File: src/rtl/regfile_mp_scrub.sv
// regfile_mp_scrub: 2R/1W register file with byte enables, write bypass, optional registered reads and zero-fill FSM
module regfile_mp_scrub #(
  parameter int WIDTH = 32,
  parameter int DEPTH = 32,
  parameter int ADDR_W = $clog2(DEPTH),
  parameter int ZERO_REG0 = 1,
  parameter int READ_LAT = 0
) (
  input  logic              clk_o,
  input  logic              rst_n,
  input  logic              clr_req,
  output logic              init_done,
  input  logic              reg_wr,
  input  logic [ADDR_W-1:0] waddr,
  input  logic [WIDTH-1:0]  wdata,
  input  logic [WIDTH/8-1:0] wr_be,
  input  logic [ADDR_W-1:0] raddr1,
  input  logic [ADDR_W-1:0] raddr2,
  output logic [WIDTH-1:0]  rdata1,
  output logic [WIDTH-1:0]  rdata2
);
  typedef enum logic {CLEAR, READY} state_t;
  state_t st, st_nxt;
  logic [ADDR_W-1:0] clr_ptr, ptr_nxt;
  logic [WIDTH-1:0] mem [DEPTH];
  logic [WIDTH-1:0] wr_old, wmerge, rd1, rd2;
  logic wq;
  function automatic logic ok(input logic [ADDR_W-1:0] a);
    return 32'(a) < DEPTH && !(ZERO_REG0 != 0 && a == '0);
  endfunction
  always_ff @(posedge clk_o) begin
    if (!rst_n) begin
      st <= CLEAR;
      clr_ptr <= '0;
    end else begin
      st <= st_nxt;
      clr_ptr <= ptr_nxt;
    end
  end
  always_comb begin
    st_nxt = st;
    ptr_nxt = clr_ptr;
    if (st == CLEAR) begin
      st_nxt = clr_ptr == ADDR_W'(DEPTH - 1) ? READY : CLEAR;
      ptr_nxt = clr_ptr == ADDR_W'(DEPTH - 1) ? '0 : clr_ptr + 1'b1;
    end else if (clr_req) begin
      st_nxt = CLEAR;
      ptr_nxt = '0;
    end
  end
  assign init_done = st == READY;
  assign wq = st == READY && !clr_req && reg_wr && ok(waddr);
  assign wr_old = 32'(waddr) < DEPTH ? mem[waddr] : '0;
  always_comb begin
    wmerge = wr_old;
    for (int i = 0; i < WIDTH / 8; i++)
      wmerge[8*i+:8] = wr_be[i] ? wdata[8*i+:8] : wr_old[8*i+:8];
  end
  always_ff @(posedge clk_o) begin
    if (st == CLEAR) mem[clr_ptr] <= '0;
    else if (wq) mem[waddr] <= wmerge;
  end
  assign rd1 = !(st == READY && ok(raddr1)) ? '0 : (wq && raddr1 == waddr) ? wmerge : mem[raddr1];
  assign rd2 = !(st == READY && ok(raddr2)) ? '0 : (wq && raddr2 == waddr) ? wmerge : mem[raddr2];
  if (READ_LAT != 0) begin : g_reg
    always_ff @(posedge clk_o) begin
      rdata1 <= (!rst_n || st_nxt != READY) ? '0 : rd1;
      rdata2 <= (!rst_n || st_nxt != READY) ? '0 : rd2;
    end
  end else begin : g_comb
    assign rdata1 = rd1;
    assign rdata2 = rd2;
  end
endmodule

File: config.mk
export PLATFORM = asap7
export DESIGN_NAME = regfile_mp_scrub
export DESIGN_NICKNAME = d
export VERILOG_FILES = /design/src/rtl/regfile_mp_scrub.sv
export SDC_FILE = /design/constraint.sdc
export NUM_CORES = 2
export LEC_CHECK = 0
export ABC_AREA = 1
export BUFFER_PORTS_ARGS = -buffer_cell BUFx2_ASAP7_75t_R
export CORE_UTILIZATION = 50
export CORNER = TC
export DETAILED_ROUTE_END_ITERATION = 6
export PLACE_DENSITY = 0.77
export SYNTH_ARGS = -nofsm -noshare
export SYNTH_HDL_FRONTEND = slang
export SYNTH_SLANG_ARGS = --single-unit
File: constraint.sdc
# times in ps, capacitances in fF
create_clock -name clk_o -period 835 [get_ports clk_o]
set_input_delay 167 -clock clk_o [delete_from_list [all_inputs] [get_ports clk_o]]
set_output_delay 167 -clock clk_o [all_outputs]
set_load 3 [all_outputs]
==> run summary <==
Post-Layout Cell Count: 10789
Post-synth cell types: 28
Syn Area/Cell: 0.113 um^2
Final setup violating endpoints: 2
Post-synthesis simple-gate area fraction: 15.2%
Rows: 183
Yosys warning count: 1
Worst path max stage delay: 61 ps
Vias in the first global route: 90482
Max_cap viols: 0
Xor and xnor area share after synthesis: 0.117%
Initial Utilization: 50.4%
Die height: 51.8 um
CTS tree: built
GRT Total Usage: 18.3%
RSZ-0062 raised after global routing: no
Pre-CTS setup slack: 50.3 ps
Asr flop ratio synth: 0%
Synth area leader: DFFHQNx1
Skew-Pair Late Insertion Delay: 116 ps
Critical Path Most Common Cell: AOI21x1
M3 WL: 19.4 mm
Max-slew headroom: -15.6%
Chip width: 51.8 um
Leak Pwr: 1070 nW
Register bit count reported by yosys: 1030
Crit start category: input port
Area contributors post-synth: DFFHQNx1 24%, AOI21x1 24%, OAI21x1 9.4%
PD cells: 3610 nW/um^2
Final hold violation count: 0
Post-synth top cells: 2574 x AOI21x1, 1126 x OA21x2, 1071 x NOR2x1, 1050 x INVx1, 1030 x DFFHQNx1
Crit-path slowest cell: INVx4
Layout fillers: 11808
WL M4: 8.94 mm
Setup Buffers After CTS: 0
Slew Limit Fails: 84
Area share of fa/ha/maj cells after synthesis: 0%
Final cycle utilization of the critical path: 103%
Critical path cell sequence: BUFx8 -> BUFx24 -> INVx4 -> BUFx24 -> BUFx3 -> OA21x2 -> AOI21x1 -> NAND2x1 -> AOI21x1 -> AOI21x1 -> AOI21x1 -> NOR2x1 -> NOR2x1 -> BUFx2
Largest family of logic cells by synthesized area: compound AO/OA/AOI/OAI gates
Remaining DRCs: 0
Post-synthesis compound-gate area fraction: 49.5%
Post-synthesis net count: 10973
DP Wirelength: 25.2 mm
Final nets: 10339
First-pass GRT wire length: 58.7 mm
Synth Instances: 10918
Syn-to-layout area delta: 0.495%
Bufs on Longest Clock Path: 3
Vias per cell: 9.67
Fin Setup TNS: -47.3 ps
Sequential area share after synthesis: 24.3%
Critical path type: input port to output pin
Worst-path fanout max: 51
Critical Path RT: 668 ps
Final Instance Area: 1240 um^2
Main synth FF type: DFFHQNx1
PnR worst setup slack: -24.0 ps
Power Total: 4.49 mW
# IOs: 120
Deepest level of the CTS H-tree: 2
Clk_skew: 14.6 ps
Placed insts: 10680
Final Wtd Congestion: 0.618
Setup crit end kind: output pin
CTS Root Cell: BUFx16f
Largest net degree at the start of global routing: 108
DR WL/cell: 3.92 um
M2 wire length: 10.9 mm
CP Buf/Inv Count: 6
Clk pin slew, worst setup/hold paths: 18 ps
Worst-Margin Slew: 370 ps
Length of the first detailed-routing pass in iterations: 5
Hold buffers post-CTS: 0
Share of post-route cells with drive strength above 1: 20.0%
Post-Route WL: 42.3 mm
N_diodes: 0
Die area: 2680 um^2
# port buffers: 119
CTS resizes: 0
GRT Residual Overflow: 0
Maximum vdd drop: 0.00271 V
Clock buffer count from CTS: 59
Vias: 104349
Detail Route Antenna Nets: 0
Failing checks: slew limit, setup timing
Core area: 2450 um^2
Post-Syn Area: 1240 um^2
Period minus WS final: 859 ps
CTS Sinks: 1030
Area share of the largest cell type after synthesis: 24.3%
Footprint of the multi-input gates: 802 um^2
Register Area: 300 um^2
CP delay by family, top: buffers and inverters
Highest clock rate: 1160 MHz
Count leader, synth: AOI21x1
Status: finished with violations
Post-DP Area: 1210 um^2
DR iter-0 viols: 1876
Critical path arrival: 692 ps
Min-Delay Path Class: register to register
-- cells in the final DEF, fill, tap and decap left out, types with 120 or more instances in the layout --
master    instances
AND2x2          370
AO21x1          774
AOI21x1        2574
BUFx3           159
BUFx6f          120
DFFHQNx1       1030
INVx1          1034
NAND2x1         638
NOR2x1         1071
OA21x2         1126
OAI21x1         999
-- path summary, 6_finish.rpt --
check	startpoint	endpoint	depth (start not counted)	slack (ps)
max	waddr[0]	rdata1[2]	14	-24
min	mem[0][20]	mem[0][20]	1	67
max reg2reg	init_done	mem[31][0]	11	175
min reg2reg	mem[0][20]	mem[0][20]	1	67
-- power by group --
| part | leakage [nW] | internal, mW | switching, mW |
|---|---|---|---|
| Sequential | 228 | 1.68 | 0.104 |
| Combinational | 794 | 0.480 | 0.812 |
| Clock | 51.0 | 0.817 | 0.592 |
-- metal layers --
metal  up-vias  global-route usage, %  part of all wire, %
M4        1694                   8.80                   21
M1       35056                      -                    -
M2       55536                   37.6                   26
M6           7                  0.309                 0.33
M3       11961                   36.0                   46
M5          95                   7.58                  6.9
M7           -                 0.0700                0.045
-- sequential cells by signal, indices dropped and copies added, names as in the netlist --
name / count
mem: 1024
clr_ptr: 5
init_done: 1
-- per-stage QoR --
stage | hold slack [ps] | util [%]
3_3_place_gp | 65.2 | 49.3
2_1_floorplan | 62.4 | -
5_1_grt | 69.0 | 50.7
6_report | 66.6 | 50.7
3_5_place_dp | 66.7 | 49.3
4_1_cts | 66.9 | 50.7
-- worst reg2reg max path, stage by stage, from the launching register on --
cell and delay (ps):
DFFHQNx1 100, INVx4 30, AND3x2 31, OAI21x1 21, INVx2 53, BUFx3 51
OAI21x1 47, AND4x1 69, BUFx3 62, AND2x2 81, BUFx6f 60, AOI21x1 39
-- cell type report --
cell class                 count  share of cell area, %
clock buffer                  88                   2.43
inverter                    1055                   3.77
tap                          458                   1.07
timing repair buffer         429                   3.84
sequential                  1030                   24.1
clock inverter                20                  0.247
multi-input combinational   7709                   64.5
-- cells by family (layout without fill, tap and decap cells) --
family                 after synthesis  after routing
AO/OA/AOI/OAI                     5548           5548
XOR/XNOR                             9              9
AND/OR/NAND/NOR                   2152           2152
flip-flops                        1030           1030
buffers and inverters             2179           1592
Note: power is estimated with default switching activity, not from simulation.
